Note: the PDK is modified. The flow below ran on ASAP7 with modified .lib files, in which the cells' delays, pin capacitances and power were randomly rescaled. The results are therefore not those of the original ASAP7. The other PDK files (.lef, .gds, wire RC) are unchanged.

[config.mk]
export PLATFORM = asap7
export DESIGN_NAME = mem_wb_stage
export DESIGN_NICKNAME = d
export VERILOG_FILES = /design/src/rtl/mem_wb_stage.sv
export SDC_FILE = /design/constraint.sdc
export NUM_CORES = 1
export LEC_CHECK = 0
export BUFFER_PORTS_ARGS = -buffer_cell BUFx2_ASAP7_75t_R
export CAP_MARGIN = 20
export CORE_MARGIN = 0.75
export CORE_UTILIZATION = 54
export CORNER = WC
export DETAILED_ROUTE_END_ITERATION = 10
export PLACE_DENSITY_LB_ADDON = 0.08
export SLEW_MARGIN = 10
export SYNTH_ARGS = -nofsm -noshare
export SYNTH_HDL_FRONTEND = slang
export SYNTH_SLANG_ARGS = --single-unit
export WC_NLDM_LIB_FILES = /design/modified/asap7sc7p5t_AO_RVT_SS_nldm_211120.lib /design/modified/asap7sc7p5t_INVBUF_RVT_SS_nldm_220122.lib /design/modified/asap7sc7p5t_OA_RVT_SS_nldm_211120.lib /design/modified/asap7sc7p5t_SIMPLE_RVT_SS_nldm_211120.lib /design/modified/asap7sc7p5t_SEQ_RVT_SS_nldm_220123.lib
[constraint.sdc]
# times in ps, capacitances in fF
create_clock -name clk -period 330 [get_ports clk]
set_input_delay 33 -clock clk [delete_from_list [all_inputs] [get_ports clk]]
set_output_delay 33 -clock clk [all_outputs]
set_load 1 [all_outputs]
[src/rtl/mem_wb_stage.sv]
// MEM/WB stage of the 10-bit CPU: data-memory access over req/ready and GP register writeback.
// Stalls upstream while a memory access is outstanding; aborts stuck accesses after TIMEOUT cycles.
module mem_wb_stage #(
    parameter int unsigned DATA_W  = 10,
    parameter int unsigned ADDR_W  = 3,
    parameter int unsigned TIMEOUT = 15
) (
    input  logic              clk,
    input  logic              reset,
    input  logic              ex_valid,
    input  logic [DATA_W-1:0] ex_alu_result,
    input  logic [DATA_W-1:0] ex_store_data,
    input  logic [ADDR_W-1:0] ex_rd_addr,
    input  logic              ex_gp_reg_wb,
    input  logic              ex_mem_read,
    input  logic              ex_mem_write,
    output logic              stall,
    output logic              mem_req,
    output logic              mem_we,
    output logic [DATA_W-1:0] mem_addr,
    output logic [DATA_W-1:0] mem_wdata,
    input  logic              mem_ready,
    input  logic [DATA_W-1:0] mem_rdata,
    output logic              wb_en,
    output logic [ADDR_W-1:0] wb_addr,
    output logic [DATA_W-1:0] wb_data,
    output logic              err
);

    localparam int unsigned CNT_W = 8;

    typedef enum logic {
        IDLE     = 1'b0,
        MEM_WAIT = 1'b1
    } state_t;

    state_t              state_q, state_d;
    logic [CNT_W-1:0]    cnt_q, cnt_d;
    logic [ADDR_W-1:0]   rd_q, rd_d;
    logic                gp_q, gp_d;
    logic                req_d, we_d, wb_en_d, err_d;
    logic [DATA_W-1:0]   addr_d, wdata_d, wb_data_d;
    logic [ADDR_W-1:0]   wb_addr_d;

    assign stall = (state_q == MEM_WAIT);

    // Next-state and next-output logic; everything holds unless an event below updates it.
    always_comb begin
        state_d   = state_q;
        cnt_d     = cnt_q;
        rd_d      = rd_q;
        gp_d      = gp_q;
        req_d     = mem_req;
        we_d      = mem_we;
        addr_d    = mem_addr;
        wdata_d   = mem_wdata;
        wb_en_d   = 1'b0;
        wb_addr_d = wb_addr;
        wb_data_d = wb_data;
        err_d     = err;

        unique case (state_q)
            IDLE: begin
                if (ex_valid) begin
                    if (ex_mem_read && ex_mem_write) begin
                        err_d = 1'b1;
                    end else if (ex_mem_read || ex_mem_write) begin
                        addr_d  = ex_alu_result;
                        wdata_d = ex_store_data;
                        we_d    = ex_mem_write;
                        rd_d    = ex_rd_addr;
                        gp_d    = ex_gp_reg_wb;
                        req_d   = 1'b1;
                        cnt_d   = '0;
                        state_d = MEM_WAIT;
                    end else begin
                        wb_en_d   = ex_gp_reg_wb;
                        wb_addr_d = ex_rd_addr;
                        wb_data_d = ex_alu_result;
                    end
                end
            end
            MEM_WAIT: begin
                if (mem_ready) begin
                    req_d   = 1'b0;
                    state_d = IDLE;
                    if (!mem_we) begin
                        wb_en_d   = gp_q;
                        wb_addr_d = rd_q;
                        wb_data_d = mem_rdata;
                    end
                end else if (cnt_q == CNT_W'(TIMEOUT - 1)) begin
                    // Ready on the final cycle still wins; only a silent memory aborts.
                    req_d   = 1'b0;
                    err_d   = 1'b1;
                    state_d = IDLE;
                end else begin
                    cnt_d = cnt_q + CNT_W'(1);
                end
            end
            default: state_d = IDLE;
        endcase
    end

    always_ff @(posedge clk) begin
        if (reset) begin
            state_q   <= IDLE;
            cnt_q     <= '0;
            rd_q      <= '0;
            gp_q      <= 1'b0;
            mem_req   <= 1'b0;
            mem_we    <= 1'b0;
            mem_addr  <= '0;
            mem_wdata <= '0;
            wb_en     <= 1'b0;
            wb_addr   <= '0;
            wb_data   <= '0;
            err       <= 1'b0;
        end else begin
            state_q   <= state_d;
            cnt_q     <= cnt_d;
            rd_q      <= rd_d;
            gp_q      <= gp_d;
            mem_req   <= req_d;
            mem_we    <= we_d;
            mem_addr  <= addr_d;
            mem_wdata <= wdata_d;
            wb_en     <= wb_en_d;
            wb_addr   <= wb_addr_d;
            wb_data   <= wb_data_d;
            err       <= err_d;
        end
    end

endmodule
[asap7_excerpts/config.mk]
# From asap7/config.mk (excerpt)
# The design's config.mk overrides what is set with ?=.
export DONT_USE_CELLS          = *x1p*_ASAP7* *xp*_ASAP7*
export DONT_USE_CELLS          += SDF* ICG*
export PLACE_DENSITY ?= 0.60
export MIN_ROUTING_LAYER       ?= M2
export MIN_CLK_ROUTING_LAYER   ?= M4
export MAX_ROUTING_LAYER       ?= M7
[asap7_excerpts/tech.lef]
# From asap7/lef/asap7_tech_1x_201209.lef (excerpt)
LAYER M2
  TYPE ROUTING ;
  DIRECTION HORIZONTAL ;
  WIDTH 0.018 ;
  PITCH 0.045 0.036 ;
END M2
LAYER M3
  TYPE ROUTING ;
  DIRECTION VERTICAL ;
  PITCH 0.036 ;
  WIDTH 0.018 ;
END M3
LAYER M4
  TYPE ROUTING ;
  DIRECTION HORIZONTAL ;
  PITCH 0.048 ;
  WIDTH 0.024 ;
END M4
LAYER M5
  TYPE ROUTING ;
  DIRECTION VERTICAL ;
  PITCH 0.048 ;
  WIDTH 0.024 ;
END M5
LAYER M6
  TYPE ROUTING ;
  DIRECTION HORIZONTAL ;
  PITCH 0.064 ;
  WIDTH 0.032 ;
END M6
LAYER M7
  TYPE ROUTING ;
  DIRECTION VERTICAL ;
  PITCH 0.064 ;
  WIDTH 0.032 ;
  TYPE ROUTING ;
  DIRECTION VERTICAL ;
END M7
# From asap7/lef/asap7sc7p5t_28_R_1x_220121a.lef (excerpt)
SITE asap7sc7p5t
  CLASS CORE ;
  SIZE 0.054 BY 0.270 ;
END asap7sc7p5t
[asap7_excerpts/setRC.tcl]
# From asap7/setRC.tcl (excerpt)
# kohm/um and fF/um, for estimates until the routed wires are extracted.
set_layer_rc -layer M2 -resistance 4.62311E-02 -capacitance 1.84542E-01
set_layer_rc -layer M3 -resistance 3.63251E-02 -capacitance 1.53955E-01
set_layer_rc -layer M4 -resistance 2.03083E-02 -capacitance 1.89434E-01
set_layer_rc -layer M5 -resistance 1.93005E-02 -capacitance 1.71593E-01
set_layer_rc -layer M6 -resistance 1.18619E-02 -capacitance 1.76146E-01
set_layer_rc -layer M7 -resistance 1.25311E-02 -capacitance 1.47030E-01
set_wire_rc -signal -resistance 3.23151E-02 -capacitance 1.73323E-01
set_wire_rc -clock -resistance 5.13971E-02 -capacitance 1.44549E-01
[asap7_excerpts/modified/cells.lib]
/* Modified .lib (not the original ASAP7 values) */
/* Excerpt of the modified library that the flow read. Cells: for some kinds of gate, the type with
   the most instances after synthesis of the first run. Some cells of the worst setup path after
   layout of the first run are included. Delay tables are given for some arcs of that path, cut to
   the rows and columns near its slews and loads. The other tables are samples, cut to their first
   index points. Units and nominal conditions, the same in each file, are given once. Other cells,
   attributes and tables are omitted. */
/* /design/modified/asap7sc7p5t_AO_RVT_SS_nldm_211120.lib (modified) */
library (asap7sc7p5t_AO_RVT_SS_nldm_211120) {
  delay_model : table_lookup;
  capacitive_load_unit (1,ff);
  leakage_power_unit : "1pW";
  time_unit : "1ps";
  voltage_unit : "1V";
  nom_voltage : 0.63;
  lu_table_template (delay_template_7x7_x1) {
    variable_1 : input_net_transition;
    variable_2 : total_output_net_capacitance;
  }
  cell (AO221x1_ASAP7_75t_R) {
    area : 0.1458;
    leakage_power () {
      value : 2282.4;
    }
    pin (Y) {
      direction : output;
      function : "(A1 * A2) + (B1 * B2) + (C)";
      timing () {
        related_pin : "A1";
        timing_sense : positive_unate;
        timing_type : combinational;
        cell_rise (delay_template_7x7_x1) {
          index_1 ("5, 10");
          index_2 ("0.72, 1.44, 2.88");
          values ( \
            "32.6437, 37.7635, 46.6809", \
            "33.9203, 39.0513, 47.9763" \
          );
        }
      }
    }
    pin (A1) {
      direction : input;
      capacitance : 0.493985;
    }
    pin (A2) {
      direction : input;
      capacitance : 0.457275;
    }
    pin (B1) {
      direction : input;
      capacitance : 0.546531;
    }
    pin (B2) {
      direction : input;
      capacitance : 0.509699;
    }
    pin (C) {
      direction : input;
      capacitance : 0.506121;
    }
  }
}
/* /design/modified/asap7sc7p5t_INVBUF_RVT_SS_nldm_220122.lib (modified) */
library (asap7sc7p5t_INVBUF_RVT_SS_nldm_211120) {
  lu_table_template (delay_template_7x7_x1) {
    variable_1 : input_net_transition;
    variable_2 : total_output_net_capacitance;
  }
  power_lut_template (power_template_7x7_x1) {
    variable_1 : input_transition_time;
    variable_2 : total_output_net_capacitance;
  }
  cell (BUFx2_ASAP7_75t_R) {
    area : 0.0729;
    leakage_power () {
      value : 2885.43;
    }
    pin (Y) {
      direction : output;
      function : "A";
      timing () {
        related_pin : "A";
        timing_sense : positive_unate;
        timing_type : combinational;
        cell_rise (delay_template_7x7_x1) {
          index_1 ("5, 10");
          index_2 ("1.44, 2.88, 5.76");
          values ( \
            "14.8883, 18.1199, 24.0129", \
            "16.0456, 19.2916, 25.1239" \
          );
        }
      }
      internal_power () {
        related_pin : "A";
        rise_power (power_template_7x7_x1) {
          index_1 ("5, 10, 20");
          index_2 ("1.44, 2.88, 5.76");
          values ( \
            "0.236896, 0.247686, 0.25613", \
            "0.233621, 0.244049, 0.252583", \
            "0.226415, 0.235252, 0.244262" \
          );
        }
      }
    }
    pin (A) {
      direction : input;
      capacitance : 0.52676;
    }
  }
  cell (INVx1_ASAP7_75t_R) {
    area : 0.04374;
    leakage_power () {
      value : 1584.03;
    }
    pin (Y) {
      direction : output;
      function : "!A";
    }
    pin (A) {
      direction : input;
      capacitance : 0.659793;
    }
  }
  cell (INVx2_ASAP7_75t_R) {
    area : 0.05832;
    pin (Y) {
      direction : output;
      function : "!A";
      timing () {
        related_pin : "A";
        timing_sense : negative_unate;
        timing_type : combinational;
        cell_fall (delay_template_7x7_x1) {
          index_1 ("10, 20, 40, 80");
          index_2 ("5.76, 11.52");
          values ( \
            "20.4411, 34.6104", \
            "24.2874, 38.4871", \
            "32.1403, 46.4397", \
            "44.1726, 62.0588" \
          );
        }
      }
    }
    pin (A) {
      direction : input;
      capacitance : 1.26467;
    }
  }
}
/* /design/modified/asap7sc7p5t_OA_RVT_SS_nldm_211120.lib (modified) */
library (asap7sc7p5t_OA_RVT_SS_nldm_211120) {
  lu_table_template (delay_template_7x7_x1) {
    variable_1 : input_net_transition;
    variable_2 : total_output_net_capacitance;
  }
  power_lut_template (power_template_7x7_x1) {
    variable_1 : input_transition_time;
    variable_2 : total_output_net_capacitance;
  }
  cell (OA211x2_ASAP7_75t_R) {
    area : 0.11664;
    leakage_power () {
      value : 3097.71;
    }
    pin (Y) {
      direction : output;
      function : "(A1 * B * C) + (A2 * B * C)";
      timing () {
        related_pin : "A2";
        timing_sense : positive_unate;
        timing_type : combinational;
        cell_rise (delay_template_7x7_x1) {
          index_1 ("40, 80, 160, 320");
          index_2 ("1.44, 2.88");
          values ( \
            "28.2156, 32.0255", \
            "34.4191, 38.311", \
            "42.6665, 46.6409", \
            "53.6919, 58.044" \
          );
        }
      }
      internal_power () {
        related_pin : "C";
        when : "(!A1 * A2 * B)";
        rise_power (power_template_7x7_x1) {
          index_1 ("5, 10");
          index_2 ("1.44, 2.88");
          values ( \
            "0.245147, 0.251571", \
            "0.243994, 0.250437" \
          );
        }
      }
    }
    pin (A1) {
      direction : input;
      capacitance : 0.37559;
    }
    pin (A2) {
      direction : input;
      capacitance : 0.399564;
    }
    pin (B) {
      direction : input;
      capacitance : 0.302902;
    }
    pin (C) {
      direction : input;
      capacitance : 0.311379;
    }
  }
}
/* /design/modified/asap7sc7p5t_SIMPLE_RVT_SS_nldm_211120.lib (modified) */
library (asap7sc7p5t_SIMPLE_RVT_SS_nldm_211120) {
  lu_table_template (delay_template_7x7_x1) {
    variable_1 : input_net_transition;
    variable_2 : total_output_net_capacitance;
  }
  cell (AND2x2_ASAP7_75t_R) {
    area : 0.08748;
    leakage_power () {
      value : 2348.8;
    }
    pin (Y) {
      direction : output;
      function : "(A * B)";
      timing () {
        related_pin : "A";
        timing_sense : positive_unate;
        timing_type : combinational;
        cell_rise (delay_template_7x7_x1) {
          index_1 ("5, 10");
          index_2 ("1.44, 2.88, 5.76");
          values ( \
            "20.1154, 24.1488, 31.2528", \
            "21.1291, 25.1605, 32.2694" \
          );
        }
      }
    }
    pin (A) {
      direction : input;
      capacitance : 0.353522;
    }
    pin (B) {
      direction : input;
      capacitance : 0.387407;
    }
  }
  cell (NAND2x1_ASAP7_75t_R) {
    area : 0.08748;
    leakage_power () {
      value : 1132.09;
    }
    pin (Y) {
      direction : output;
      function : "(!A) + (!B)";
      timing () {
        related_pin : "A";
        timing_sense : negative_unate;
        timing_type : combinational;
        cell_rise (delay_template_7x7_x1) {
          index_1 ("80, 160");
          index_2 ("2.88, 5.76");
          values ( \
            "45.0586, 60.5501", \
            "61.305, 82.3256" \
          );
        }
      }
    }
    pin (A) {
      direction : input;
      capacitance : 0.739919;
    }
    pin (B) {
      direction : input;
      capacitance : 0.739555;
    }
  }
  cell (NOR2x1_ASAP7_75t_R) {
    area : 0.08748;
    leakage_power () {
      value : 2623.91;
    }
    pin (Y) {
      direction : output;
      function : "(!A * !B)";
      timing () {
        related_pin : "A";
        timing_sense : negative_unate;
        timing_type : combinational;
        cell_rise (delay_template_7x7_x1) {
          index_1 ("5, 10");
          index_2 ("0.72, 1.44, 2.88");
          values ( \
            "7.94848, 10.599, 15.8423", \
            "8.87878, 11.549, 16.8138" \
          );
        }
      }
    }
    pin (A) {
      direction : input;
      capacitance : 0.987215;
    }
    pin (B) {
      direction : input;
      capacitance : 1.00344;
    }
  }
  cell (OR3x1_ASAP7_75t_R) {
    area : 0.08748;
    leakage_power () {
      value : 2271.29;
    }
    pin (Y) {
      direction : output;
      function : "(A) + (B) + (C)";
    }
    pin (A) {
      direction : input;
      capacitance : 0.52172;
    }
    pin (B) {
      direction : input;
      capacitance : 0.485358;
    }
    pin (C) {
      direction : input;
      capacitance : 0.485853;
    }
  }
  cell (OR4x1_ASAP7_75t_R) {
    area : 0.10206;
    pin (Y) {
      direction : output;
      function : "(A) + (B) + (C) + (D)";
      timing () {
        related_pin : "A";
        timing_sense : positive_unate;
        timing_type : combinational;
        cell_fall (delay_template_7x7_x1) {
          index_1 ("40, 80, 160");
          index_2 ("5.76, 11.52, 23.04");
          values ( \
            "81.3078, 107.927, 158.636", \
            "90.6516, 117.324, 168.008", \
            "104.292, 131.702, 182.598" \
          );
        }
      }
    }
    pin (A) {
      direction : input;
      capacitance : 0.526289;
    }
    pin (B) {
      direction : input;
      capacitance : 0.484386;
    }
    pin (C) {
      direction : input;
      capacitance : 0.48056;
    }
    pin (D) {
      direction : input;
      capacitance : 0.498699;
    }
  }
  cell (XNOR2x2_ASAP7_75t_R) {
    area : 0.16038;
    leakage_power () {
      value : 3968.75;
    }
    pin (Y) {
      direction : output;
      function : "(A * B) + (!A * !B)";
      timing () {
        related_pin : "A";
        timing_sense : positive_unate;
        timing_type : combinational;
        when : "B";
        cell_rise (delay_template_7x7_x1) {
          index_1 ("5, 10");
          index_2 ("1.44, 2.88, 5.76");
          values ( \
            "17.402, 20.6135, 26.1625", \
            "18.1242, 21.3369, 26.8864" \
          );
        }
      }
    }
    pin (A) {
      direction : input;
      capacitance : 0.839038;
    }
    pin (B) {
      direction : input;
      capacitance : 0.798676;
    }
  }
}
/* /design/modified/asap7sc7p5t_SEQ_RVT_SS_nldm_220123.lib (modified) */
library (asap7sc7p5t_SEQ_RVT_SS_nldm_220123) {
  lu_table_template (delay_template_7x7) {
    variable_1 : input_net_transition;
    variable_2 : total_output_net_capacitance;
  }
  power_lut_template (passive_power_template_7x1) {
    variable_1 : input_transition_time;
  }
  cell (DFFHQNx1_ASAP7_75t_R) {
    area : 0.2916;
    leakage_power () {
      value : 5383.49;
    }
    pin (QN) {
      direction : output;
      function : "IQN";
      timing () {
        related_pin : "CLK";
        timing_sense : non_unate;
        timing_type : rising_edge;
        cell_rise (delay_template_7x7) {
          index_1 ("40, 80");
          index_2 ("0.72, 1.44, 2.88, 5.76");
          values ( \
            "46.2723, 50.6217, 57.7541, 69.7879", \
            "52.1607, 56.5268, 63.661, 75.696" \
          );
        }
      }
    }
    pin (CLK) {
      direction : input;
      capacitance : 0.442172;
      internal_power () {
        when : "(!D * !QN)";
        fall_power (passive_power_template_7x1) {
          index_1 ("5, 10");
          values ( \
            "0.67244, 0.669307" \
          );
        }
      }
    }
    pin (D) {
      direction : input;
      capacitance : 0.519479;
    }
    ff (IQN,IQNN) {
      clocked_on : "CLK";
      next_state : "!D";
    }
  }
}
# results with the modified .lib
Use of the excerpt's cells after synthesis of the first run

Cells by type:

| library cell                  | count | area of all instances (µm²) |
|---|---|---|
| DFFHQNx1                      | 50    | 14.580 |
| BUFx2                         | 48    | 3.499 |
| INVx1                         | 47    | 2.056 |
| OA211x2                       | 35    | 4.082 |
| NAND2x1                       | 34    | 2.974 |
| AND2x2                        | 16    | 1.400 |
| NOR2x1                        | 11    | 0.962 |
| AO221x1                       | 8     | 1.166 |
| OR3x1                         | 8     | 0.700 |
| INVx2                         | 2     | 0.117 |
| XNOR2x2                       | 1     | 0.160 |
| OR4x1                         | 1     | 0.102 |
| types not in the excerpt (18) | 53    | 6.313 |
| all cells                     | 314   | 38.112 |

Slew, load and delay along the final worst setup path of the first run

Extracted parasitics: loads include the wires, and delays are computed at the effective capacitance, not at the whole load.

Kind: reg2reg
Launch clock arrival: 50.5 ps

Arc by arc:

| library cell | arc       | transitions  | wire delay to the input (ps) | input transition (ps) | fanout | load (fF) | arc delay (ps) | output arrival (ps) |
|---|---|---|---|---|---|---|---|---|
| DFFHQNx1     | CLK to QN | rise to rise | 0.0                          | 43.8                  | 3      | 2.47      | 56.3           | 106.7 |
| INVx2        | A to Y    | rise to fall | 0.1                          | 30.7                  | 13     | 6.49      | 29.7           | 136.5 |
| OR4x1        | A to Y    | fall to fall | 0.4                          | 40.1                  | 14     | 9.69      | 98.2           | 235.1 |
| NAND2x1      | A to Y    | fall to rise | 2.7                          | 105.6                 | 10     | 5.29      | 64.3           | 302.1 |
| OA211x2      | A2 to Y   | rise to rise | 0.8                          | 82.9                  | 1      | 0.70      | 32.7           | 335.6 |

Data arrival time: 335.7 ps
Required time: 368.0 ps
Slack: 32.3 ps

# results with the modified .lib
==> results of run 1 <==
==> Yosys cell counts, drive strengths merged <==
master	instances	area share, %
BUF	56	12
DFFHQN	50	38
INV	49	5.7
OA211	35	11
NAND2	34	7.8
AND2	16	3.7
AO221	12	4.7
NOR2	11	2.5
OR3	8	1.8
OA21	7	1.9
AND3	6	1.4
AND4	4	1.1
AOI21	4	1.2
OR2	4	0.92
OR5	4	1.3
AO21	3	0.69
AO32	2	0.61
OAI21	2	0.61
AND5	1	0.31
OA221	1	0.61
OA22	1	0.38
OAI22	1	0.38
OR4	1	0.27
XNOR2	1	0.42
XOR2	1	0.42
==> cell families after synthesis <==
family                    share of synthesized area, %
DFF                                               38.3
and+or+nand+nor                                   21.1
xor gates and xnor gates                         0.842
AOI/OAI and AO/OA                                 21.8
buffers and inverters                             17.9
==> state kept, by name, indices dropped and copies added (netlist names) <==
signal,cells
wb_en,1
gp_q,1
err,1
wb_addr,3
cnt_q,8
mem_req,1
rd_q,3
mem_wdata,10
mem_addr,10
wb_data,10
stall,1
mem_we,1
==> stage by stage <==
step | instances | hold WS (ps) | cell area [um^2] | setup slack, ps | power, mW
6_report | 408 | 6.15 | 42.2 | 32.3 | 0.421
5_1_grt | 408 | 3.31 | 42.2 | 11.9 | 0.430
4_1_cts | 408 | 4.93 | 42.2 | 29.7 | 0.422
3_5_place_dp | 400 | 61.4 | 41.3 | 34.3 | 0.327
3_3_place_gp | 400 | 61.5 | 41.3 | 39.3 | 0.327
2_1_floorplan | 314 | 58.6 | 38.1 | 84.1 | 0.317
==> worst max-delay path by stage <==
| stage | end | depth (start not counted) | slack [ps] |
|---|---|---|---|
| floorplan | wb_data[0] | 6 | 84 |
| global placement | wb_data[6] | 4 | 39 |
| detailed placement | wb_data[3] | 4 | 34 |
| CTS | wb_data[3] | 4 | 30 |
| global route | wb_data[3] | 4 | 12 |
| finish | wb_data[3] | 4 | 32 |
==> routing by layer <==
metal  track usage (%)  share of wire (%)  vias up
M1                   -                  -     1076
M2                21.1                 42     1352
M3                15.2                 44      140
M4                2.94                8.8       40
M5                3.24                4.5        0
M6                   0                  0        0
M7                   0                  0        -
==> placed cells by master (no fill, tap or decap), types with 2 or more instances in the layout <==
master	count
BUFx3	2
OR3x1	8
AOI21x1	4
DFFHQNx1	50
AO32x1	2
AND4x2	2
AND3x1	6
OR5x1	3
OAI21x1	2
INVx2	3
AND2x2	16
BUFx6f	2
AO221x1	8
AO21x1	3
BUFx2	83
OA211x2	35
AND4x1	2
NAND2x1	34
NOR2x1	11
AO221x2	4
OR2x2	4
OA21x2	7
INVx1	47
==> area by class of cell <==
class                      instances  area share, %
sequential                        50           34.5
clock inverter                     1          0.138
timing repair buffer              82           14.6
clock buffer                       7           1.90
multi-input combinational        159           39.6
inverter                          49           5.15
tap                               60           4.15
==> power groups by stage <==
stage	combinational [mW]	clock, mW	sequential [mW]
detailed placement	0.0818	0	0.246
floorplan	0.0722	0	0.245
CTS	0.0821	0.103	0.237
global route	0.0856	0.107	0.238
finish	0.0816	0.102	0.237
global placement	0.0816	0	0.246
==> metrics.txt, run 1 <==
# TYPE chip_impl_metric gauge
chip_impl_info{name="run_status",value="complete, no violations"} 1
chip_impl_metric{name="wl_m2",unit="um"} 283
chip_impl_metric{name="postLayoutCoreUtil",unit="%"} 62.3
chip_impl_metric{name="timing.reg2reg.setup_slack",unit="ps"} 32
chip_impl_metric{name="insertedDiodeCount",unit=""} 0
chip_impl_metric{name="cp_slowest_stage_delay",unit="ps"} 98
chip_impl_metric{name="ios",unit=""} 78
chip_impl_metric{name="critPathBufInv",unit=""} 1
chip_impl_metric{name="net-switching-power",unit="uW"} 77.9
chip_impl_metric{name="fp.dieH",unit="um"} 9.90
chip_impl_metric{name="vias",unit=""} 2608
chip_impl_metric{name="max_freq",unit="MHz"} 3360
chip_impl_metric{name="synthCells",unit=""} 314
chip_impl_metric{name="floorplan.initialDensity",unit="%"} 56.2
chip_impl_metric{name="timing.final.setup_violations",unit=""} 0
chip_impl_metric{name="num-fill-cells",unit=""} 406
chip_impl_metric{name="numClockSinks",unit=""} 50
chip_impl_metric{name="gp_congestion",unit=""} 0.537
chip_impl_metric{name="die_width",unit="um"} 9.90
chip_impl_metric{name="m4WireLength",unit="um"} 59
chip_impl_metric{name="ctsResizeCount",unit=""} 0
chip_impl_metric{name="worstSkewPairLatency",unit="ps"} 52
chip_impl_metric{name="numPortBuffers",unit=""} 77
chip_impl_metric{name="critPathMaxFanout",unit=""} 14
chip_impl_metric{name="cts.reportedPaths.clkPinSlew",unit="ps"} 44
chip_impl_metric{name="post_synth_instance_area",unit="um^2"} 38.1
chip_impl_metric{name="maxCapViolCount",unit=""} 0
chip_impl_metric{name="layout_worst_path_cycle_share",unit="%"} 90.2
chip_impl_metric{name="grt.overflow.total",unit=""} 0
chip_impl_metric{name="post_synthesis_sequential_area_ratio",unit="%"} 38.3
chip_impl_info{name="element_type_at_the_critical_path_start",value="flip-flop"} 1
chip_impl_metric{name="dr.first_iter.drc_count",unit=""} 115
chip_impl_metric{name="track_usage",unit="%"} 8.63
chip_impl_metric{name="post_syn_nets",unit=""} 354
chip_impl_metric{name="power.share.clock",unit="%"} 24.2
chip_impl_metric{name="cts-buffers-inserted",unit=""} 5
chip_impl_metric{name="area_of_the_multi_input_gates",unit="um^2"} 16.7
chip_impl_info{name="cts_root_buffer",value="BUFx2"} 1
chip_impl_metric{name="comb_power_share",unit="%"} 19.4
chip_impl_metric{name="routed_wl",unit="um"} 669
chip_impl_metric{name="synthesis.area_per_instance",unit="um^2"} 0.121
chip_impl_info{name="grt_setup_unrepaired",value="no"} 1
chip_impl_metric{name="nets",unit=""} 387
chip_impl_metric{name="syn_to_final_growth",unit="%"} 10.8
chip_impl_metric{name="final_period_minus_worst_setup_slack",unit="ps"} 298
chip_impl_metric{name="cts-htree-levels",unit=""} 2
chip_impl_metric{name="cp_data_arrival_time",unit="ps"} 336
chip_impl_metric{name="tightest_slew",unit="ps"} 136
chip_impl_info{name="crit_path_top_delay_cell",value="OR4x1"} 1
chip_impl_metric{name="worst_path_required",unit="ps"} 368
chip_impl_metric{name="power_density",unit="nW/um^2"} 9960
chip_impl_metric{name="cellLeakagePower",unit="nW"} 821
chip_impl_metric{name="wire_length_of_the_first_global_routing_pass",unit="mm"} 1.10
chip_impl_info{name="crit_type",value="reg -> reg"} 1
chip_impl_metric{name="route.detailed.wl_per_inst",unit="um"} 1.64
chip_impl_metric{name="ant_nets",unit=""} 0
chip_impl_metric{name="power.ir.vdd_worst",unit="V"} 0.00280
chip_impl_metric{name="final_hold_viol_count",unit=""} 0
chip_impl_info{name="hp-class",value="in -> reg"} 1
chip_impl_metric{name="number_of_buffers_added_for_setup_after_cts",unit=""} 0
chip_impl_metric{name="route.detailed.drc",unit=""} 0
chip_impl_metric{name="cts.hold.buffers_added",unit=""} 0
chip_impl_metric{name="power.sequential.fraction",unit="%"} 56.4
chip_impl_metric{name="sw_share",unit="%"} 18.5
chip_impl_info{name="setup.worst_path.end_class",value="flip-flop"} 1
chip_impl_metric{name="synth.yosys.warnings",unit=""} 1
chip_impl_metric{name="yosys_register_bits",unit=""} 50
chip_impl_metric{name="first_global_vias",unit=""} 2504
chip_impl_metric{name="synthDistinctLibCells",unit=""} 30
chip_impl_metric{name="sequential_cell_area",unit="um^2"} 14.6
chip_impl_info{name="crit-reg2reg-launch",value="stall"} 1
chip_impl_metric{name="cts-root-to-sink-buffers",unit=""} 2
chip_impl_metric{name="worstHoldPathCells",unit=""} 2
chip_impl_info{name="min_to",value="stall"} 1
chip_impl_metric{name="timing_max_transition_violations_final",unit=""} 0
chip_impl_metric{name="reg2reg_depth",unit=""} 4
chip_impl_info{name="worst_path_dominant_cell_family",value="simple AND/OR/NAND/NOR gates"} 1
chip_impl_metric{name="setup_tns",unit="ps"} 0
chip_impl_metric{name="layout-drive-gt1-share",unit="%"} 47.4
chip_impl_info{name="critPathLaunch",value="stall"} 1
chip_impl_metric{name="max_slew_margin",unit="%"} 57.6
chip_impl_metric{name="coreArea",unit="um^2"} 67.8
chip_impl_info{name="tritoncts",value="done"} 1
chip_impl_info{name="critical_path.cell_chain",value="INVx2 > OR4x1 > NAND2x1 > OA211x2"} 1
chip_impl_info{name="timing.rr.end",value="wb_data[3]"} 1
chip_impl_metric{name="grt_start_max_net_pins",unit=""} 46
chip_impl_metric{name="number_of_placement_rows",unit=""} 30
chip_impl_metric{name="internal_power",unit="uW"} 342
chip_impl_metric{name="post_drt_via_cell_ratio",unit=""} 6.39
chip_impl_info{name="hp-start",value="reset"} 1
chip_impl_metric{name="m3_length",unit="um"} 294
chip_impl_metric{name="final.setup_skew",unit="ps"} 6.28
chip_impl_metric{name="die_area",unit="um^2"} 98.0
chip_impl_metric{name="detailedRoute.firstPassIterationCount",unit=""} 4
chip_impl_metric{name="dp_hpwl",unit="um"} 491
Note: power is estimated with default switching activity, not from simulation.
==> inputs of run 2 (changes only) <==
Clock period 330 ps to 280 ps, I/O delays scaled along.
# results with the modified .lib
==> run 2 against run 1 <==
Against the previous run:
- first-iteration DRC count shrank 13%
- register-to-register slack lost 14 ps
- sequential share of layout area shrank 1.3 points
- sequential power grew 18%
- core utilization grew 2.5 points
- clock power grew 6%
- combinational power grew 25%
- maximum frequency grew 14%
- critical path depth grew 1
- via count grew 6.4%
==> metrics.txt, run 2 (synthesis gave the netlist of run 1 again) <==
# TYPE chip_impl_metric gauge
chip_impl_info{name="run_status",value="complete, no violations"} 1
chip_impl_metric{name="wire_length_of_the_first_global_routing_pass",unit="mm"} 1.12
chip_impl_metric{name="dp_hpwl",unit="um"} 516
chip_impl_metric{name="setup_tns",unit="ps"} 0
chip_impl_metric{name="num-fill-cells",unit=""} 395
chip_impl_metric{name="postPlaceCellArea",unit="um^2"} 41.7
chip_impl_metric{name="route.detailed.wl_per_inst",unit="um"} 1.59
chip_impl_metric{name="number_of_placement_rows",unit=""} 30
chip_impl_metric{name="timing_max_transition_violations_final",unit=""} 0
chip_impl_metric{name="cp_data_arrival_time",unit="ps"} 301
chip_impl_metric{name="power.sequential.fraction",unit="%"} 57.1
chip_impl_info{name="tritoncts",value="done"} 1
chip_impl_metric{name="gp_congestion",unit=""} 0.541
chip_impl_metric{name="die_width",unit="um"} 9.90
chip_impl_metric{name="track_usage",unit="%"} 8.68
chip_impl_metric{name="die_area",unit="um^2"} 98.0
chip_impl_metric{name="nets",unit=""} 413
chip_impl_metric{name="fp.dieH",unit="um"} 9.90
chip_impl_info{name="reg_top3",value="mem_addr x10, mem_wdata x10, wb_data x10"} 1
chip_impl_metric{name="first_global_vias",unit=""} 2674
chip_impl_metric{name="vias",unit=""} 2776
chip_impl_metric{name="power.share.clock",unit="%"} 22.1
chip_impl_info{name="hp-class",value="in -> reg"} 1
chip_impl_metric{name="syn_to_final_growth",unit="%"} 15.1
chip_impl_metric{name="final_hold_viol_count",unit=""} 0
chip_impl_metric{name="m3_length",unit="um"} 307
chip_impl_metric{name="finalHoldWorstSlack",unit="ps"} 4.06
chip_impl_metric{name="net-switching-power",unit="uW"} 95.1
chip_impl_info{name="crit_type",value="reg -> reg"} 1
chip_impl_metric{name="ctsResizeCount",unit=""} 0
chip_impl_metric{name="power_density",unit="nW/um^2"} 11200
chip_impl_metric{name="floorplan.initialDensity",unit="%"} 56.2
chip_impl_metric{name="post_drt_via_cell_ratio",unit=""} 6.40
chip_impl_metric{name="comb_power_share",unit="%"} 20.8
chip_impl_metric{name="critPathMaxFanout",unit=""} 14
chip_impl_metric{name="layout_worst_path_cycle_share",unit="%"} 93.6
chip_impl_metric{name="timing.final.setup_violations",unit=""} 0
chip_impl_metric{name="max_slew_margin",unit="%"} 76.0
chip_impl_metric{name="layout-drive-gt1-share",unit="%"} 51.1
chip_impl_metric{name="numClockSinks",unit=""} 50
chip_impl_metric{name="routed_wl",unit="um"} 688
chip_impl_metric{name="wl_m2",unit="um"} 282
chip_impl_metric{name="sw_share",unit="%"} 19.4
chip_impl_metric{name="numPortBuffers",unit=""} 77
chip_impl_metric{name="coreArea",unit="um^2"} 67.8
chip_impl_metric{name="tightest_slew",unit="ps"} 76.9
chip_impl_info{name="layout.cells.most_common_list",value="BUFx2 (112), DFFHQNx1 (50), INVx1 (47), OA211x2 (35), NAND2x1 (34)"} 1
chip_impl_metric{name="dr.first_iter.drc_count",unit=""} 100
chip_impl_metric{name="grt_start_max_net_pins",unit=""} 31
chip_impl_info{name="most_common_cell_after_layout_fill_and_taps_aside",value="BUFx2"} 1
chip_impl_metric{name="post_layout_nonfiller_instances",unit=""} 434
chip_impl_metric{name="cts.reportedPaths.clkPinSlew",unit="ps"} 45
chip_impl_metric{name="cts-root-to-sink-buffers",unit=""} 2
chip_impl_metric{name="final_period_minus_worst_setup_slack",unit="ps"} 262
chip_impl_metric{name="m4WireLength",unit="um"} 70
chip_impl_metric{name="placed_cells_incl_taps",unit=""} 407
chip_impl_info{name="setup.worst_path.end_class",value="flip-flop"} 1
chip_impl_metric{name="worst_path_required",unit="ps"} 319
chip_impl_metric{name="cts-buffers-inserted",unit=""} 5
chip_impl_metric{name="power.ir.vdd_worst",unit="V"} 0.00348
chip_impl_info{name="cts_root_buffer",value="BUFx2"} 1
chip_impl_metric{name="max_freq",unit="MHz"} 3820
chip_impl_metric{name="grt.overflow.total",unit=""} 0
chip_impl_metric{name="detailedRoute.firstPassIterationCount",unit=""} 4
chip_impl_metric{name="ant_nets",unit=""} 0
chip_impl_metric{name="maxCapViolCount",unit=""} 0
chip_impl_metric{name="internal_power",unit="uW"} 393
chip_impl_info{name="element_type_at_the_critical_path_start",value="flip-flop"} 1
chip_impl_metric{name="route.detailed.drc",unit=""} 0
chip_impl_metric{name="final.setup_skew",unit="ps"} 5.13
chip_impl_metric{name="ios",unit=""} 78
chip_impl_metric{name="worstSkewPairLatency",unit="ps"} 51
chip_impl_info{name="grt_setup_unrepaired",value="no"} 1
chip_impl_metric{name="insertedDiodeCount",unit=""} 0
chip_impl_metric{name="cellLeakagePower",unit="nW"} 855
chip_impl_metric{name="cts-htree-levels",unit=""} 2
chip_impl_metric{name="stdcell_area",unit="um^2"} 43.9
run 2: cell count changes in the layout (fill, tap and decap cells not counted), sizes merged:
cell,change
INV,+1
BUF,+25
run 2: power by group through the flow:
stage          registers [mW]  logic (mW)  clock network, mW
6_report                0.279       0.102              0.108
5_1_grt                 0.280       0.107              0.114
4_1_cts                 0.279      0.0973              0.109
3_5_place_dp            0.290      0.0965                  0
3_3_place_gp            0.289      0.0962                  0
2_1_floorplan           0.289      0.0850                  0
run 2: area by class of cell:
| class | instances | area, um^2 | area share [%] |
|---|---|---|---|
| sequential | 50 | 14.6 | 33.2 |
| inverter | 49 | 2.17 | 4.95 |
| multi-input combinational | 159 | 16.7 | 38.0 |
| timing repair buffer | 108 | 7.92 | 18.0 |
| tap | 60 | 1.75 | 3.99 |
| clock buffer | 6 | 0.627 | 1.43 |
| clock inverter | 2 | 0.146 | 0.332 |
run 2: stage by stage:
| step | total power, mW | setup WS [ps] | utilization, % |
|---|---|---|---|
| 6_report | 0.489 | 17.9 | 64.7 |
| 5_1_grt | 0.500 | 3.29 | 64.7 |
| 4_1_cts | 0.485 | 16.1 | 62.8 |
| 3_5_place_dp | 0.386 | 21.7 | 61.5 |
| 3_3_place_gp | 0.386 | 25.8 | 61.5 |
| 2_1_floorplan | 0.374 | 34.1 | - |
run 2: final timing paths:
kind / slack [ps] / cells after the start / to / start
hold / removal: 4 / 2 / mem_addr[1] / ex_alu_result[1]
setup reg to reg: 18 / 5 / wb_data[6] / stall
hold reg to reg: 61 / 2 / err / err
setup / recovery: 18 / 5 / wb_data[6] / stall
run 2: layer usage:
| metal | share of wire [%] | vias up | track usage, % |
|---|---|---|---|
| M4 | 10 | 41 | 3.14 |
| M3 | 45 | 172 | 16.1 |
| M1 | - | 1128 | - |
| M2 | 41 | 1435 | 20.1 |
| M5 | 3.8 | 0 | 3.24 |
| M7 | 0 | - | 0 |
| M6 | 0 | 0 | 0 |
run 2: timing repair:
action | in CTS | in global routing
endpoints found under the hold margin | 1 | 18
hold buffers | 1 | 18
setup buffers | 0 | 0
run 2: worst max-delay path: stages, from the launching register on:
cell      delay (ps)
DFFHQNx1          74
INVx2             20
OR4x1             46
BUFx2             33
NAND2x1           45
OA211x2           31
==> inputs of run 3 (changes only) <==
Settings changed: BUFFER_PORTS_ARGS -buffer_cell BUFx2_ASAP7_75t_R to not set, CORE_UTILIZATION 54 to 55, DONT_BUFFER_PORTS set to 1.
# results with the modified .lib
==> run 3 against run 2 <==
Against the previous run:
- final area down 8.3%
- first-iteration DRC count up 3.0%
- largest cell class unchanged
- critical endpoint is now wb_data[8]
- global-route usage up 0.26 points
- register-to-register slack better by 5 ps
- sequential power about the same
- sequential share of layout area up 3.0 points
==> metrics.txt, run 3 (synthesis gave the netlist of run 1 again) <==
# TYPE chip_impl_metric gauge
chip_impl_info{name="run_status",value="complete, no violations"} 1
chip_impl_metric{name="post_layout_nonfiller_instances",unit=""} 384
chip_impl_metric{name="dp_hpwl",unit="um"} 489
chip_impl_metric{name="timing.final.setup_violations",unit=""} 0
chip_impl_metric{name="num-fill-cells",unit=""} 363
chip_impl_metric{name="route.detailed.wl_per_inst",unit="um"} 1.84
chip_impl_info{name="crit-reg2reg-launch",value="stall"} 1
chip_impl_metric{name="layout-drive-gt1-share",unit="%"} 43.5
chip_impl_metric{name="internal_power",unit="uW"} 380
chip_impl_info{name="most_common_cell_after_layout_fill_and_taps_aside",value="BUFx2"} 1
chip_impl_metric{name="worst_path_required",unit="ps"} 318
chip_impl_metric{name="postPlaceCellArea",unit="um^2"} 36.3
chip_impl_metric{name="power_density",unit="nW/um^2"} 11600
chip_impl_metric{name="ios",unit=""} 78
chip_impl_metric{name="comb_power_share",unit="%"} 17.1
chip_impl_metric{name="total_power",unit="uW"} 468
chip_impl_metric{name="cts-htree-levels",unit=""} 2
chip_impl_metric{name="first_global_vias",unit=""} 2408
chip_impl_metric{name="numClockSinks",unit=""} 50
chip_impl_metric{name="ant_nets",unit=""} 0
chip_impl_metric{name="fp.dieH",unit="um"} 9.82
chip_impl_metric{name="setup_tns",unit="ps"} 0
chip_impl_metric{name="wl_m2",unit="um"} 270
chip_impl_metric{name="coreArea",unit="um^2"} 67.4
chip_impl_metric{name="timing_max_transition_violations_final",unit=""} 0
chip_impl_metric{name="cp_data_arrival_time",unit="ps"} 296
chip_impl_metric{name="track_usage",unit="%"} 8.93
chip_impl_metric{name="numPortBuffers",unit=""} 0
chip_impl_metric{name="wire_length_of_the_first_global_routing_pass",unit="mm"} 1.12
chip_impl_metric{name="floorplan.initialDensity",unit="%"} 56.6
chip_impl_info{name="reg_top3",value="mem_addr x10, mem_wdata x10, wb_data x10"} 1
chip_impl_metric{name="final_hold_viol_count",unit=""} 0
chip_impl_metric{name="die_area",unit="um^2"} 96.5
chip_impl_metric{name="worstHoldPathCells",unit=""} 2
chip_impl_metric{name="power.ir.vdd_worst",unit="V"} 0.00324
chip_impl_metric{name="placed_cells_incl_taps",unit=""} 333
chip_impl_metric{name="m4WireLength",unit="um"} 86
chip_impl_metric{name="sw_share",unit="%"} 18.8
chip_impl_metric{name="cp_slowest_stage_delay",unit="ps"} 72
chip_impl_info{name="timing.rr.end",value="wb_data[8]"} 1
chip_impl_metric{name="syn_to_final_growth",unit="%"} 5.55
chip_impl_metric{name="power.share.clock",unit="%"} 23.2
chip_impl_metric{name="m3_length",unit="um"} 315
chip_impl_metric{name="final.setup_skew",unit="ps"} 5.90
chip_impl_metric{name="nets",unit=""} 363
chip_impl_metric{name="max_slew_margin",unit="%"} 71.4
chip_impl_metric{name="cts-root-to-sink-buffers",unit=""} 2
chip_impl_metric{name="routed_wl",unit="um"} 708
chip_impl_info{name="element_type_at_the_critical_path_start",value="flip-flop"} 1
chip_impl_info{name="hp-start",value="mem_ready"} 1
chip_impl_metric{name="cts.reportedPaths.clkPinSlew",unit="ps"} 44
chip_impl_info{name="critical_path.cell_chain",value="INVx2 > OR4x1 > BUFx2 > NAND2x1 > OA211x2"} 1
chip_impl_metric{name="die_width",unit="um"} 9.82
chip_impl_metric{name="reg2reg_depth",unit=""} 5
chip_impl_metric{name="grt_start_max_net_pins",unit=""} 27
chip_impl_metric{name="number_of_placement_rows",unit=""} 30
chip_impl_metric{name="tightest_slew",unit="ps"} 91.4
chip_impl_info{name="tritoncts",value="done"} 1
chip_impl_metric{name="number_of_buffers_added_for_setup_after_cts",unit=""} 0
chip_impl_metric{name="ctsResizeCount",unit=""} 0
chip_impl_metric{name="detailedRoute.firstPassIterationCount",unit=""} 4
chip_impl_info{name="min_to",value="cnt_q[0]"} 1
chip_impl_metric{name="stdcell_area",unit="um^2"} 40.2
chip_impl_metric{name="net-switching-power",unit="uW"} 88.0
chip_impl_info{name="crit_path_top_delay_cell",value="DFFHQNx1"} 1
chip_impl_info{name="critPathLaunch",value="stall"} 1
chip_impl_info{name="crit_type",value="reg -> reg"} 1
chip_impl_metric{name="grt.overflow.total",unit=""} 0
chip_impl_metric{name="dr.first_iter.drc_count",unit=""} 103
chip_impl_info{name="layout.cells.most_common_list",value="BUFx2 (62), DFFHQNx1 (50), INVx1 (47), OA211x2 (35), NAND2x1 (34)"} 1
chip_impl_metric{name="power.sequential.fraction",unit="%"} 59.7
chip_impl_info{name="cts_root_buffer",value="BUFx2"} 1
chip_impl_metric{name="final_period_minus_worst_setup_slack",unit="ps"} 258
chip_impl_metric{name="route.detailed.drc",unit=""} 0
chip_impl_metric{name="cellLeakagePower",unit="nW"} 740
chip_impl_metric{name="cts-buffers-inserted",unit=""} 5
chip_impl_metric{name="vias",unit=""} 2596
chip_impl_info{name="grt_setup_unrepaired",value="no"} 1
chip_impl_metric{name="gp_congestion",unit=""} 0.529
chip_impl_metric{name="worstSkewPairLatency",unit="ps"} 51
chip_impl_metric{name="maxCapViolCount",unit=""} 0
chip_impl_metric{name="insertedDiodeCount",unit=""} 0
chip_impl_info{name="setup.worst_path.end_class",value="flip-flop"} 1
chip_impl_metric{name="post_drt_via_cell_ratio",unit=""} 6.76
chip_impl_info{name="hp-class",value="in -> reg"} 1
chip_impl_metric{name="cts.hold.buffers_added",unit=""} 30
chip_impl_metric{name="timing.reg2reg.setup_slack",unit="ps"} 22
chip_impl_metric{name="layout_worst_path_cycle_share",unit="%"} 92.0
chip_impl_metric{name="critPathMaxFanout",unit=""} 10
chip_impl_metric{name="max_freq",unit="MHz"} 3880
-- run 3: changes by cell type in the layout (fill, tap and decap cells not counted), sizes merged --
cell and change:
BUF -49, INV -1
-- run 3: how the worst max path moves through the flow --
stage                     cells past startpoint          to
after detailed placement                      5  wb_data[5]
after floorplan                               6  wb_data[0]
final                                         5  wb_data[8]
after global placement                        5  wb_data[1]
after CTS                                     5  wb_data[6]
after global routing                          5  wb_data[3]
-- run 3: power by group through the flow --
stage / Clock, mW / Combinational, mW / Sequential, mW
floorplan: 0 / 0.0850 / 0.289
detailed placement: 0 / 0.0672 / 0.289
CTS: 0.110 / 0.0768 / 0.279
global route: 0.114 / 0.0842 / 0.280
global placement: 0 / 0.0672 / 0.289
finish: 0.109 / 0.0801 / 0.279
-- run 3: final cells by class --
| class | instances | area, um^2 | share of cell area (%) |
|---|---|---|---|
| Tap cell | 60 | 1.75 | 4.35 |
| Multi-Input combinational cell | 159 | 16.7 | 41.5 |
| Clock inverter | 1 | 0.0729 | 0.181 |
| Clock buffer | 7 | 0.700 | 1.74 |
| Timing Repair Buffer | 58 | 4.26 | 10.6 |
| Inverter | 49 | 2.17 | 5.40 |
| Sequential cell | 50 | 14.6 | 36.2 |
-- run 3: metrics by stage --
stage	worst slack, ps	utilization (%)	hold WS [ps]
floorplan	34.1	-	53.6
global placement	31.2	53.9	25.9
global route	11.4	59.7	0.144
detailed placement	26.4	53.9	26.1
CTS	21.8	58.3	1.28
finish	22.4	59.7	2.64
-- run 3: per-layer routing --
layer | global-route usage (%) | up-vias | part of all wire, %
M6 | 0 | 0 | 0
M4 | 3.54 | 48 | 12
M2 | 21.2 | 1331 | 38
M5 | 3.57 | 2 | 5.1
M3 | 15.8 | 187 | 44
M1 | - | 1028 | -
M7 | 0 | - | 0
-- run 3: worst max-delay path, delay by kind of cell, from the launching register on --
kind,cells,cell delay (ps)
buffers and inverters,2,49
AND/OR/NAND/NOR,2,93
AO/OA/AOI/OAI,1,31
flip-flops,1,72
